**src/rtl/branch_redirect_ctrl_if.sv**
```systemverilog
`default_nettype none
// ============================================================================
//  Module   : branch_redirect_ctrl_if
//  Purpose  : Bundles the EX-stage resolve inputs, the fetch redirect
//             handshake, the IF/ID flush and squash controls, the predictor
//             update strobe and the statistics outputs of
//             branch_redirect_ctrl.
//  Revision : 1.0 - initial release
// ============================================================================
interface branch_redirect_ctrl_if #(
  parameter int CNT_W = 32
);
  logic             ex_valid_i;
  logic             ex_is_cf_i;
  logic [31:0]      ex_pc_i;
  logic             ex_pred_taken_i;
  logic [31:0]      ex_pred_target_i;
  logic             br_taken_i;
  logic [31:0]      br_target_i;
  logic             redirect_valid_o;
  logic [31:0]      redirect_pc_o;
  logic             redirect_ready_i;
  logic             flush_if_o;
  logic             flush_id_o;
  logic             squash_fetch_o;
  logic             bp_upd_valid_o;
  logic [31:0]      bp_upd_pc_o;
  logic             bp_upd_taken_o;
  logic [31:0]      bp_upd_target_o;
  logic [CNT_W-1:0] stat_branches_o;
  logic [CNT_W-1:0] stat_mispredicts_o;

  // Controller side
  modport master (
    input  ex_valid_i, ex_is_cf_i, ex_pc_i, ex_pred_taken_i, ex_pred_target_i,
    input  br_taken_i, br_target_i, redirect_ready_i,
    output redirect_valid_o, redirect_pc_o, flush_if_o, flush_id_o,
    output squash_fetch_o, bp_upd_valid_o, bp_upd_pc_o, bp_upd_taken_o,
    output bp_upd_target_o, stat_branches_o, stat_mispredicts_o
  );

  // Pipeline / fetch side
  modport slave (
    output ex_valid_i, ex_is_cf_i, ex_pc_i, ex_pred_taken_i, ex_pred_target_i,
    output br_taken_i, br_target_i, redirect_ready_i,
    input  redirect_valid_o, redirect_pc_o, flush_if_o, flush_id_o,
    input  squash_fetch_o, bp_upd_valid_o, bp_upd_pc_o, bp_upd_taken_o,
    input  bp_upd_target_o, stat_branches_o, stat_mispredicts_o
  );
endinterface
`default_nettype wire

```
**src/rtl/branch_redirect_ctrl.sv**
```systemverilog
`default_nettype none
// ============================================================================
//  Module   : branch_redirect_ctrl
//  Purpose  : Control-flow recovery around the EX-stage branch unit. Detects
//             mispredicts, issues a PC redirect to fetch with IF/ID flush,
//             squashes DRAIN_CYCLES of wrong-path fetch responses afterwards,
//             and pulses one predictor update per resolved branch/jump.
//  Options  : BF_BRANCH_STATS_EN - when defined, saturating resolve and
//             mispredict counters drive the stat outputs; otherwise they
//             are tied to zero.
//  Revision : 1.0 - initial release
// ============================================================================
module branch_redirect_ctrl #(
  parameter int DRAIN_CYCLES = 2,
  parameter int CNT_W        = 32
) (
  input  wire                   clk_i,
  input  wire                   rst_i,
  branch_redirect_ctrl_if.master bus
);

  typedef enum logic [1:0] {
    ST_IDLE     = 2'd0,
    ST_REDIRECT = 2'd1,
    ST_DRAIN    = 2'd2
  } state_t;

  // Drain counter counts down to zero, so it is preloaded with N-1.
  localparam logic [3:0] c_drain_init =
    (DRAIN_CYCLES > 0) ? 4'(DRAIN_CYCLES - 1) : 4'd0;

  state_t      r_state;
  logic [3:0]  r_drain_cnt;
  logic        r_redirect_valid;
  logic [31:0] r_redirect_pc;
  logic        r_flush;
  logic        r_squash;
  logic        r_upd_valid;
  logic [31:0] r_upd_pc;
  logic        r_upd_taken;
  logic [31:0] r_upd_target;

  logic        w_resolve;
  logic        w_mispredict;
  logic [31:0] w_correct_pc;

  // Resolve qualification, mispredict detection and correct next PC
  always_comb begin
    w_resolve    = (r_state == ST_IDLE) && bus.ex_valid_i && bus.ex_is_cf_i;
    w_mispredict = (bus.br_taken_i != bus.ex_pred_taken_i) ||
                   (bus.br_taken_i && bus.ex_pred_taken_i &&
                    (bus.br_target_i != bus.ex_pred_target_i));
    w_correct_pc = bus.br_taken_i ? bus.br_target_i : (bus.ex_pc_i + 32'd4);
  end

  // Recovery FSM with registered redirect/flush/squash and update outputs
  always_ff @(posedge clk_i) begin
    if (rst_i) begin
      r_state          <= ST_IDLE;
      r_drain_cnt      <= 4'd0;
      r_redirect_valid <= 1'b0;
      r_redirect_pc    <= 32'd0;
      r_flush          <= 1'b0;
      r_squash         <= 1'b0;
      r_upd_valid      <= 1'b0;
      r_upd_pc         <= 32'd0;
      r_upd_taken      <= 1'b0;
      r_upd_target     <= 32'd0;
    end else begin
      r_upd_valid <= w_resolve;
      if (w_resolve) begin
        r_upd_pc     <= bus.ex_pc_i;
        r_upd_taken  <= bus.br_taken_i;
        r_upd_target <= bus.br_target_i;
      end
      case (r_state)
        ST_IDLE: begin
          if (w_resolve && w_mispredict) begin
            r_state          <= ST_REDIRECT;
            r_redirect_valid <= 1'b1;
            r_redirect_pc    <= w_correct_pc;
            r_flush          <= 1'b1;
          end
        end
        ST_REDIRECT: begin
          // redirect_pc stays put until fetch takes it
          if (bus.redirect_ready_i) begin
            r_redirect_valid <= 1'b0;
            r_flush          <= 1'b0;
            if (DRAIN_CYCLES == 0) begin
              r_state <= ST_IDLE;
            end else begin
              r_state     <= ST_DRAIN;
              r_squash    <= 1'b1;
              r_drain_cnt <= c_drain_init;
            end
          end
        end
        ST_DRAIN: begin
          if (r_drain_cnt == 4'd0) begin
            r_state  <= ST_IDLE;
            r_squash <= 1'b0;
          end else begin
            r_drain_cnt <= r_drain_cnt - 4'd1;
          end
        end
        default: begin
          r_state          <= ST_IDLE;
          r_redirect_valid <= 1'b0;
          r_flush          <= 1'b0;
          r_squash         <= 1'b0;
          r_drain_cnt      <= 4'd0;
        end
      endcase
    end
  end

  assign bus.redirect_valid_o = r_redirect_valid;
  assign bus.redirect_pc_o    = r_redirect_pc;
  assign bus.flush_if_o       = r_flush;
  assign bus.flush_id_o       = r_flush;
  assign bus.squash_fetch_o   = r_squash;
  assign bus.bp_upd_valid_o   = r_upd_valid;
  assign bus.bp_upd_pc_o      = r_upd_pc;
  assign bus.bp_upd_taken_o   = r_upd_taken;
  assign bus.bp_upd_target_o  = r_upd_target;

`ifdef BF_BRANCH_STATS_EN
  logic [CNT_W-1:0] r_stat_br;
  logic [CNT_W-1:0] r_stat_mp;

  // Saturating resolve and mispredict counters
  always_ff @(posedge clk_i) begin
    if (rst_i) begin
      r_stat_br <= '0;
      r_stat_mp <= '0;
    end else begin
      if (w_resolve && (r_stat_br != {CNT_W{1'b1}})) begin
        r_stat_br <= r_stat_br + 1'b1;
      end
      if (w_resolve && w_mispredict && (r_stat_mp != {CNT_W{1'b1}})) begin
        r_stat_mp <= r_stat_mp + 1'b1;
      end
    end
  end

  assign bus.stat_branches_o    = r_stat_br;
  assign bus.stat_mispredicts_o = r_stat_mp;
`else
  assign bus.stat_branches_o    = '0;
  assign bus.stat_mispredicts_o = '0;
`endif

endmodule
`default_nettype wire

```
**src/flat_wrapper.sv**
```systemverilog
// flat-port wrapper written by rule: the top's interface ports become plain ports
module branch_redirect_ctrl_flat 
#(
  parameter int DRAIN_CYCLES = 2,
  parameter int CNT_W        = 32
)
  (clk_i, rst_i, bus_ex_valid_i, bus_ex_is_cf_i, bus_ex_pc_i, bus_ex_pred_taken_i, bus_ex_pred_target_i, bus_br_taken_i, bus_br_target_i, bus_redirect_ready_i, bus_redirect_valid_o, bus_redirect_pc_o, bus_flush_if_o, bus_flush_id_o, bus_squash_fetch_o, bus_bp_upd_valid_o, bus_bp_upd_pc_o, bus_bp_upd_taken_o, bus_bp_upd_target_o, bus_stat_branches_o, bus_stat_mispredicts_o);
  branch_redirect_ctrl_if #(.CNT_W(CNT_W)) bus_i ();
  input  wire clk_i;
  input  wire rst_i;
  input wire logic [$bits(bus_i.ex_valid_i)-1:0] bus_ex_valid_i;
  input wire logic [$bits(bus_i.ex_is_cf_i)-1:0] bus_ex_is_cf_i;
  input wire logic [$bits(bus_i.ex_pc_i)-1:0] bus_ex_pc_i;
  input wire logic [$bits(bus_i.ex_pred_taken_i)-1:0] bus_ex_pred_taken_i;
  input wire logic [$bits(bus_i.ex_pred_target_i)-1:0] bus_ex_pred_target_i;
  input wire logic [$bits(bus_i.br_taken_i)-1:0] bus_br_taken_i;
  input wire logic [$bits(bus_i.br_target_i)-1:0] bus_br_target_i;
  input wire logic [$bits(bus_i.redirect_ready_i)-1:0] bus_redirect_ready_i;
  output wire logic [$bits(bus_i.redirect_valid_o)-1:0] bus_redirect_valid_o;
  output wire logic [$bits(bus_i.redirect_pc_o)-1:0] bus_redirect_pc_o;
  output wire logic [$bits(bus_i.flush_if_o)-1:0] bus_flush_if_o;
  output wire logic [$bits(bus_i.flush_id_o)-1:0] bus_flush_id_o;
  output wire logic [$bits(bus_i.squash_fetch_o)-1:0] bus_squash_fetch_o;
  output wire logic [$bits(bus_i.bp_upd_valid_o)-1:0] bus_bp_upd_valid_o;
  output wire logic [$bits(bus_i.bp_upd_pc_o)-1:0] bus_bp_upd_pc_o;
  output wire logic [$bits(bus_i.bp_upd_taken_o)-1:0] bus_bp_upd_taken_o;
  output wire logic [$bits(bus_i.bp_upd_target_o)-1:0] bus_bp_upd_target_o;
  output wire logic [$bits(bus_i.stat_branches_o)-1:0] bus_stat_branches_o;
  output wire logic [$bits(bus_i.stat_mispredicts_o)-1:0] bus_stat_mispredicts_o;
  assign bus_i.ex_valid_i = bus_ex_valid_i;
  assign bus_i.ex_is_cf_i = bus_ex_is_cf_i;
  assign bus_i.ex_pc_i = bus_ex_pc_i;
  assign bus_i.ex_pred_taken_i = bus_ex_pred_taken_i;
  assign bus_i.ex_pred_target_i = bus_ex_pred_target_i;
  assign bus_i.br_taken_i = bus_br_taken_i;
  assign bus_i.br_target_i = bus_br_target_i;
  assign bus_i.redirect_ready_i = bus_redirect_ready_i;
  assign bus_redirect_valid_o = bus_i.redirect_valid_o;
  assign bus_redirect_pc_o = bus_i.redirect_pc_o;
  assign bus_flush_if_o = bus_i.flush_if_o;
  assign bus_flush_id_o = bus_i.flush_id_o;
  assign bus_squash_fetch_o = bus_i.squash_fetch_o;
  assign bus_bp_upd_valid_o = bus_i.bp_upd_valid_o;
  assign bus_bp_upd_pc_o = bus_i.bp_upd_pc_o;
  assign bus_bp_upd_taken_o = bus_i.bp_upd_taken_o;
  assign bus_bp_upd_target_o = bus_i.bp_upd_target_o;
  assign bus_stat_branches_o = bus_i.stat_branches_o;
  assign bus_stat_mispredicts_o = bus_i.stat_mispredicts_o;
  branch_redirect_ctrl #(.DRAIN_CYCLES(DRAIN_CYCLES), .CNT_W(CNT_W)) u_core (.clk_i(clk_i), .rst_i(rst_i), .bus(bus_i));
endmodule
```
**config.mk**
```make
export PLATFORM = asap7
export DESIGN_NAME = branch_redirect_ctrl_flat
export DESIGN_NICKNAME = d
export VERILOG_FILES = /design/src/rtl/branch_redirect_ctrl_if.sv /design/src/rtl/branch_redirect_ctrl.sv /design/src/flat_wrapper.sv
export SDC_FILE = /design/constraint.sdc
export NUM_CORES = 1
export LEC_CHECK = 0
export ABC_CLOCK_PERIOD_IN_PS = 300
export BUFFER_PORTS_ARGS = -buffer_cell BUFx3_ASAP7_75t_R
export CAP_MARGIN = 40
export CORE_AREA = 1.2 1.2 15.3 15.5
export CORNER = TC
export DETAILED_ROUTE_END_ITERATION = 8
export DIE_AREA = 0 0 16.5 16.7
export PLACE_DENSITY = 0.88
export SLEW_MARGIN = 20
export SYNTH_ARGS = -nofsm -noshare
export SYNTH_HDL_FRONTEND = slang
export SYNTH_SLANG_ARGS = --single-unit
export TNS_END_PERCENT = 100
```
**constraint.sdc**
```tcl
# times in ps, capacitances in fF
create_clock -name clk_i -period 300 [get_ports clk_i]
set_clock_uncertainty 10 [all_clocks]
set_input_delay 45 -clock clk_i [delete_from_list [all_inputs] [get_ports clk_i]]
set_output_delay 45 -clock clk_i [all_outputs]
set_load 5 [all_outputs]
```
==> results by group, run 1 <==
Outcome
  • Status: complete, but fails checks
  • Failing checks: negative setup slack

Timing
  • RSZ-0062 raised after global routing: false
  • Final Setup Violations: 3
  • Worst-margin pin slew: 166 ps
  • Slew headroom: 0.481
  • Max-slew violation count: 0
  • Final Critical Period: 302 ps
  • Post-route clock period utilization: 1.01
  • Setup ws final: -1.80 ps
  • Fmax: 3310 MHz
  • Fin. Hold Viols: 0

Clocking
  • Num CTS Buffers: 9
  • CTS Buffer Depth: 2
  • Clock Latency Late Sink: 67 ps
  • CTS Root Cell: BUFx4
  • Clock-pin slew on the worst setup and hold paths: 29 ps
  • CTS tree: built
  • TritonCTS Sinks: 106
  • Depth of the CTS H-tree: 3

Synth
  • Post-synth cell types: 29
  • Post-synthesis sequential area ratio: 0.352
  • Synth Register Bits: 106
  • Syn_area_per_cell: 0.118 µm²
  • Mapped cell area: 87.7 µm²
  • Yosys warns: 1
  • Post-Synthesis Cells: 742

Finish
  • Commonest non-fill, non-tap cell in the layout: BUFx3
  • Layout Cells excl Fill: 1114
  • Fillers: 1067
  • Area Overhead vs Synth: 29.8%
  • Final net count: 1111
  • Commonest non-fill, non-tap cells in the layout: 289 x BUFx3, 123 x INVx1, 106 x DFFHQNx1
  • Layout cell share with drive strength beyond 1: 0.549
  • Ant diodes: 0

Flow run
  • Max-cap viol count: 0

Hold path
  • Hold WC Path Type: in2reg

Placement
  • Placed cell count: 1095
  • Gpl congestion: 0.593
  • DP HPWL: 2010 µm
  • Buffers on Ports: 204
  • Pre-CTS setup slack: -55.7 ps

Floorplan
  • Die height: 16.7 µm
  • Initial Utilization: 0.445
  • Core Area: 197 µm²
  • Die X: 16.5 µm
  • Die area: 276 µm²
  • I/O pin count: 269
  • Placement Rows: 52

Detailed routing
  • Number of vias per cell: 6.71
  • DRC Markers: 0
  • Final ANT Viol Nets: 0
  • Total routed wirelength: 2460 µm
  • First-pass DRT Iterations: 4
  • Wirelength per Cell: 2.21 µm
  • DR iter-0 viols: 149
  • Via count: 7474

Critical path
  • Crit path kind: reg2reg
  • Max FO, Critical Path: 67
  • CP Capture Type: register
  • WP data arrival: 354 ps
  • Critical path startpoint category: register
  • Crit path required time: 352 ps

GRT
  • Gr usage total: 0.105
  • First-pass GRT wire length: 3620 µm
  • Vias in the first global route: 6931
  • Largest net degree at the start of global routing: 68
  • GRT overflow: 0

Pwr
  • Leakage: 111 nW
  • Pwr dens: 9060 mW/mm²
  • Max rail drop VDD: 2.88 mV
path summary, 6_finish.rpt:
check	start	endpoint	slack [ps]	cells after the start
setup / recovery	u_core.r_state[0]	u_core.bus.bp_upd_pc_o[11]	-2	5
hold / removal	bus_redirect_ready_i	u_core.r_state[0]	8	4
setup reg to reg	u_core.r_state[0]	u_core.bus.bp_upd_pc_o[11]	-2	5
hold reg to reg	u_core.bus.redirect_pc_o[29]	u_core.bus.redirect_pc_o[29]	54	2
synthesized netlist by cell type:
cell      number  area (µm²)
INVx1        125        5.47
DFFHQNx1     106        30.9
BUFx2        102        7.44
OA211x2       82        9.56
OR2x2         68        5.95
NAND2x1       33        2.89
OR3x1         25        2.19
XOR2x2        25        4.01
AO21x1        24        2.10
OA21x2        23        2.35
XNOR2x2       23        3.69
AND3x1        21        1.84
OAI21x1       15        1.75
AND2x2        14        1.22
AND4x1        10        1.02
OR4x1          8       0.816
AND5x1         7       0.816
AO22x1         5       0.656
NOR2x1         5       0.437
AO21x2         4       0.408
AOI21x1        4       0.467
BUFx6f         3       0.437
AO221x1        2       0.292
OAI22x1        2       0.292
OR5x1          2       0.233
AOI211x1       1       0.175
BUFx4f         1       0.117
OA222x2        1       0.175
TIELOx1        1      0.0437
timing repair:
action / CTS / global route
pin swaps: 1 / 1
endpoints found under the hold margin: 1 / 0
resized for setup: 0 / 1
setup buffers: 2 / 4
gates cloned: 0 / 0
endpoints found under the setup margin: 2 / 53
hold buffers: 1 / 0
through the flow:
stage	utilization	total power [mW]	hold WS, ps	area (µm²)	setup TNS (ps)
after floorplan	-	0.701	47.8	90.7	-419
after global placement	0.567	0.808	53.6	112	-1307
after detailed placement	0.567	0.810	54.3	112	-1486
after CTS	0.576	1.03	5.27	114	0
after global routing	0.578	1.06	2.61	114	0
final	0.578	1.03	7.60	114	-5.06
flip-flops by register name (all words and copies together) (netlist names), 2 cells and up:
| name | flops |
|---|---|
| u_core.bus.bp_upd_pc_o | 32 |
| u_core.bus.bp_upd_target_o | 32 |
| u_core.bus.redirect_pc_o | 32 |
| u_core.r_drain_cnt | 4 |
| u_core.r_state | 2 |
logic make-up after synthesis:
kind of cell,after synthesis,share of synthesized area
flops,106,0.352
xor+xnor,48,0.0877
simple gates,193,0.198
other cells,1,0.000499
buf+inv,231,0.153
compound gates,163,0.208
power by group:
| group | internal, mW | switching, mW |
|---|---|---|
| Sequential | 0.452 | 0.00962 |
| Clock | 0.0992 | 0.136 |
| Combinational | 0.155 | 0.179 |
| Total | 0.706 | 0.325 |
cell type report:
| class | instances | area, µm² | share of cell area |
|---|---|---|---|
| multi-input cells | 404 | 43.5 | 0.382 |
| repair buffers | 298 | 26.5 | 0.233 |
| clock inverters | 1 | 0.102 | 0.000896 |
| flip-flops and latches | 106 | 30.9 | 0.271 |
| tie cells | 64 | 2.80 | 0.0246 |
| clock buffers | 12 | 1.55 | 0.0136 |
| inverters | 125 | 5.50 | 0.0483 |
| well taps | 104 | 3.03 | 0.0266 |
critical path, stage by stage (launching register included):
cell,delay (ps)
DFFHQNx1,58
INVx1,14
OR4x1,48
BUFx6f,33
OR2x2,50
OA211x2,36
routing by layer:
layer	vias to the layer above	routed length, µm	track usage
M6	0	0	0
M1	2831	-	-
M2	3836	819	0.224
M4	180	349	0.0489
M7	-	0	0
M3	627	1120	0.199
M5	0	168	0.0469
(Power assumes the default switching activity.)
==> inputs of run 2 (changes only) <==
--- a/config.mk
+++ b/config.mk
@@ -6,12 +6,14 @@
 export NUM_CORES = 1
 export LEC_CHECK = 0
+export ABC_AREA = 1
 export ABC_CLOCK_PERIOD_IN_PS = 300
 export BUFFER_PORTS_ARGS = -buffer_cell BUFx3_ASAP7_75t_R
 export CAP_MARGIN = 40
-export CORE_AREA = 1.2 1.2 15.3 15.5
+export CORE_AREA = 1.2 1.2 16 16.2
 export CORNER = TC
+export CTS_CLUSTER_DIAMETER = 30
 export DETAILED_ROUTE_END_ITERATION = 8
-export DIE_AREA = 0 0 16.5 16.7
-export PLACE_DENSITY = 0.88
+export DIE_AREA = 0 0 17.2 17.4
+export PLACE_DENSITY = 0.86
 export SLEW_MARGIN = 20
 export SYNTH_ARGS = -nofsm -noshare
--- a/constraint.sdc
+++ b/constraint.sdc
@@ -4,3 +4,3 @@
 set_input_delay 45 -clock clk_i [delete_from_list [all_inputs] [get_ports clk_i]]
 set_output_delay 45 -clock clk_i [all_outputs]
-set_load 5 [all_outputs]
+set_load 10 [all_outputs]
==> results by group, run 2 <==
Hold path
  • Worst hold path depth: 4 (unchanged)
  • HP Start: bus_br_target_i[3] (was bus_redirect_ready_i)
  • Hold Path End: u_core.bus.redirect_pc_o[3] (was u_core.r_state[0])
  • Hold WC Path Type: in2reg (unchanged)

Critical path
  • CP max stage delay: 74 ps (was 58 ps)
  • Max FO, Critical Path: 5 (was 67)
  • Crit path cell chain: INVx1 -> AND3x1 -> AO21x1 -> AOI21x1 -> AND3x1 -> OA211x2 (was INVx1 -> OR4x1 -> BUFx6f -> OR2x2 -> OA211x2)
  • Register-to-Register Path Depth: 6 (was 5)
  • FF-to-FF End: u_core.r_drain_cnt[1] (was u_core.bus.bp_upd_pc_o[11])
  • Critical path depth: 6 (was 5)
  • Critical path startpoint category: register (unchanged)
  • Slowest CP cell: DFFHQNx1 (unchanged)
  • WP data arrival: 334 ps (was 354 ps)
  • Crit path required time: 346 ps (was 352 ps)
  • CP most frequent cell: AND3x1
  • Reg2reg setup slack: 11 ps (was -2 ps)
  • CP Capture Type: register (unchanged)
  • WP buf/inv: 1 (was 2)
  • Crit path kind: reg2reg (unchanged)
  • Reg2reg start: u_core.r_state[0] (unchanged)
  • Delay-heaviest family, CP: compound AO/OA/AOI/OAI gates (was simple AND/OR/NAND/NOR gates)

Timing
  • Final Critical Period: 289 ps (was 302 ps)
  • Max-slew violation count: 0 (unchanged)
  • Final Setup Violations: 0 (was 3)
  • Worst-margin pin slew: 131 ps (was 166 ps)
  • Fmax: 3460 MHz (was 3310 MHz)
  • Post-route clock period utilization: 0.962 (was 1.01)
  • RSZ-0062 raised after global routing: false (unchanged)
  • Hold slack: 3.06 ps (was 7.60 ps)
  • Slew headroom: 0.590 (was 0.481)
  • Fin. Hold Viols: 0 (unchanged)
  • Setup ws final: 11.3 ps (was -1.80 ps)

GRT
  • Gr usage total: 0.0982 (was 0.105)
  • Largest net degree at the start of global routing: 66 (was 68)
  • GRT overflow: 0 (unchanged)
  • Vias in the first global route: 7189 (was 6931)
  • First-pass GRT wire length: 3730 µm (was 3620 µm)

Detailed routing
  • Wirelength per Cell: 2.09 µm (was 2.21 µm)
  • Via count: 7708 (was 7474)
  • Number of vias per cell: 6.43 (was 6.71)
  • First-pass DRT Iterations: 4 (unchanged)
  • DR iter-0 viols: 142 (was 149)
  • Final ANT Viol Nets: 0 (unchanged)
  • DRC Markers: 0 (unchanged)
  • Total routed wirelength: 2500 µm (was 2460 µm)

Floorplan
  • Initial Utilization: 0.439 (was 0.445)
  • Die area: 299 µm² (was 276 µm²)
  • Die height: 17.4 µm (was 16.7 µm)
  • Placement Rows: 55 (was 52)
  • I/O pin count: 269 (unchanged)
  • Core Area: 219 µm² (was 197 µm²)
  • Die X: 17.2 µm (was 16.5 µm)

Clocking
  • CTS tree: built (unchanged)
  • CTS Root Cell: BUFx4 (unchanged)
  • Num CTS Buffers: 9 (unchanged)
  • Depth of the CTS H-tree: 3 (unchanged)
  • TritonCTS Sinks: 106 (unchanged)
  • Clock Latency Late Sink: 68 ps (was 67 ps)
  • Clock-pin slew on the worst setup and hold paths: 33 ps (was 29 ps)
  • CTS Buffer Depth: 2 (unchanged)

Pwr
  • Leakage: 111 nW (about the same)
  • Max rail drop VDD: 3.07 mV (was 2.88 mV)
  • Pwr dens: 9370 mW/mm² (was 9060 mW/mm²)
  • Total chip power: 1.14 mW (was 1.03 mW)

Finish
  • Final net count: 1187 (was 1111)
  • Ant diodes: 0 (unchanged)
  • Commonest non-fill, non-tap cells in the layout: 236 x BUFx3, 153 x OA21x2, 142 x INVx1 (was 289 x BUFx3, 123 x INVx1, 106 x DFFHQNx1)
  • Layout cell share with drive strength beyond 1: 0.492 (was 0.549)
  • Area Overhead vs Synth: 26.4% (was 29.8%)
  • Commonest non-fill, non-tap cell in the layout: BUFx3 (unchanged)
  • Utilization after layout: 0.555 (was 0.578)
  • Fillers: 1057 (was 1067)
  • Design area: 121 µm² (was 114 µm²)

Synth
  • Post-Synthesis Cells: 820 (was 742)
  • Synth area leader: DFFHQNx1 (unchanged)
  • Post-synth cell types: 34 (was 29)
  • Synth Register Bits: 106 (unchanged)
  • Yosys top cell area share: 0.322 (was 0.352)
  • Syn_area_per_cell: 0.117 µm² (was 0.118 µm²)
  • Synth area leaders: DFFHQNx1 32%, OA21x2 16%, BUFx2 7.4% (was DFFHQNx1 35%, OA211x2 11%, BUFx2 8.5%)
  • Yosys warns: 1 (unchanged)
  • Commonest cells post-synth: 153 x OA21x2, 144 x INVx1, 106 x DFFHQNx1 (was 125 x INVx1, 106 x DFFHQNx1, 102 x BUFx2)
  • Post-synthesis sequential area ratio: 0.322 (was 0.352)
  • Synth Flop Type: DFFHQNx1 (unchanged)
  • Ys async rst share: 0 (unchanged)
  • Mapped cell area: 96.1 µm² (was 87.7 µm²)
  • Most numerous cell in the Yosys netlist: OA21x2 (was INVx1)

Placement
  • DP HPWL: 1970 µm (was 2010 µm)
  • Buffers on Ports: 204 (unchanged)
  • Gpl congestion: 0.585 (was 0.593)
  • Placed Area: 116 µm² (was 112 µm²)
  • Pre-CTS setup slack: -0.178 ps (was -55.7 ps)

Flow run
  • Max-cap viol count: 0 (unchanged)

Outcome
  • Status: finished clean (was complete, but fails checks)
run 2: final cells by class:
type | count | area [µm²] | share of cell area
Clock buffer | 11 | 1.20 | 0.00985
Clock inverter | 5 | 0.642 | 0.00528
Inverter | 146 | 6.47 | 0.0533
Multi-Input combinational cell | 462 | 50.6 | 0.417
Sequential cell | 106 | 30.9 | 0.255
Tap cell | 110 | 3.21 | 0.0264
Tie cell | 64 | 2.80 | 0.0231
Timing Repair Buffer | 295 | 25.6 | 0.211
run 2: per-stage QoR:
| stage | instances | setup TNS (ps) |
|---|---|---|
| 2_1_floorplan | 883 | 0 |
| 3_3_place_gp | 1132 | 0 |
| 3_5_place_dp | 1132 | -0.211 |
| 4_1_cts | 1192 | 0 |
| 5_1_grt | 1199 | 0 |
| 6_report | 1199 | 0 |
run 2: timing repair:
action                    4_1_cts  5_1_grt
setup buffers                   0        0
hold endpoints to repair       48        8
gates resized for setup         0        0
hold buffers                   44        7
run 2: tightest hold or removal path, cell delays in order:
cell	delay, ps
BUFx2	15
BUFx3	19
OAI21x1	13
AOI21x1	8
run 2: report_power, final:
group | switching [mW] | leakage (nW) | internal (mW)
clock network | 0.148 | 1.95 | 0.0806
registers | 0.0101 | 23.8 | 0.451
logic | 0.285 | 85.1 | 0.163
run 2: routing by layer:
layer | GRT usage | wire [µm] | vias to the layer above
M1 | - | - | 2995
M2 | 0.225 | 954 | 3986
M3 | 0.179 | 1110 | 541
M4 | 0.0302 | 244 | 186
M5 | 0.0490 | 192 | 0
M6 | 0 | 0 | 0
M7 | 0 | 0 | -
run 2: how the worst max path moves through the flow:
| stage | start | endpoint | slack, ps |
|---|---|---|---|
| finish | u_core.r_state[0] | u_core.r_drain_cnt[1] | 11 |
| global route | u_core.r_state[0] | u_core.r_drain_cnt[1] | 3 |
| CTS | u_core.r_state[0] | u_core.r_drain_cnt[1] | 12 |
| detailed placement | bus_br_target_i[25] | u_core.bus.redirect_pc_o[13] | -0.2 |
| global placement | bus_br_target_i[25] | u_core.bus.redirect_pc_o[13] | 3 |
| floorplan | u_core.r_state[0] | u_core.r_drain_cnt[1] | 28 |
run 2: kinds of logic (layout without fill, tap and decap cells):
family	count (synthesis)	after routing	synth area share
buffers and inverters	251	457	0.151
and+or+nand+nor	162	162	0.176
DFF	106	106	0.322
AOI/OAI and AO/OA	258	258	0.280
other	1	64	0.000455
xor gates and xnor gates	42	42	0.0707
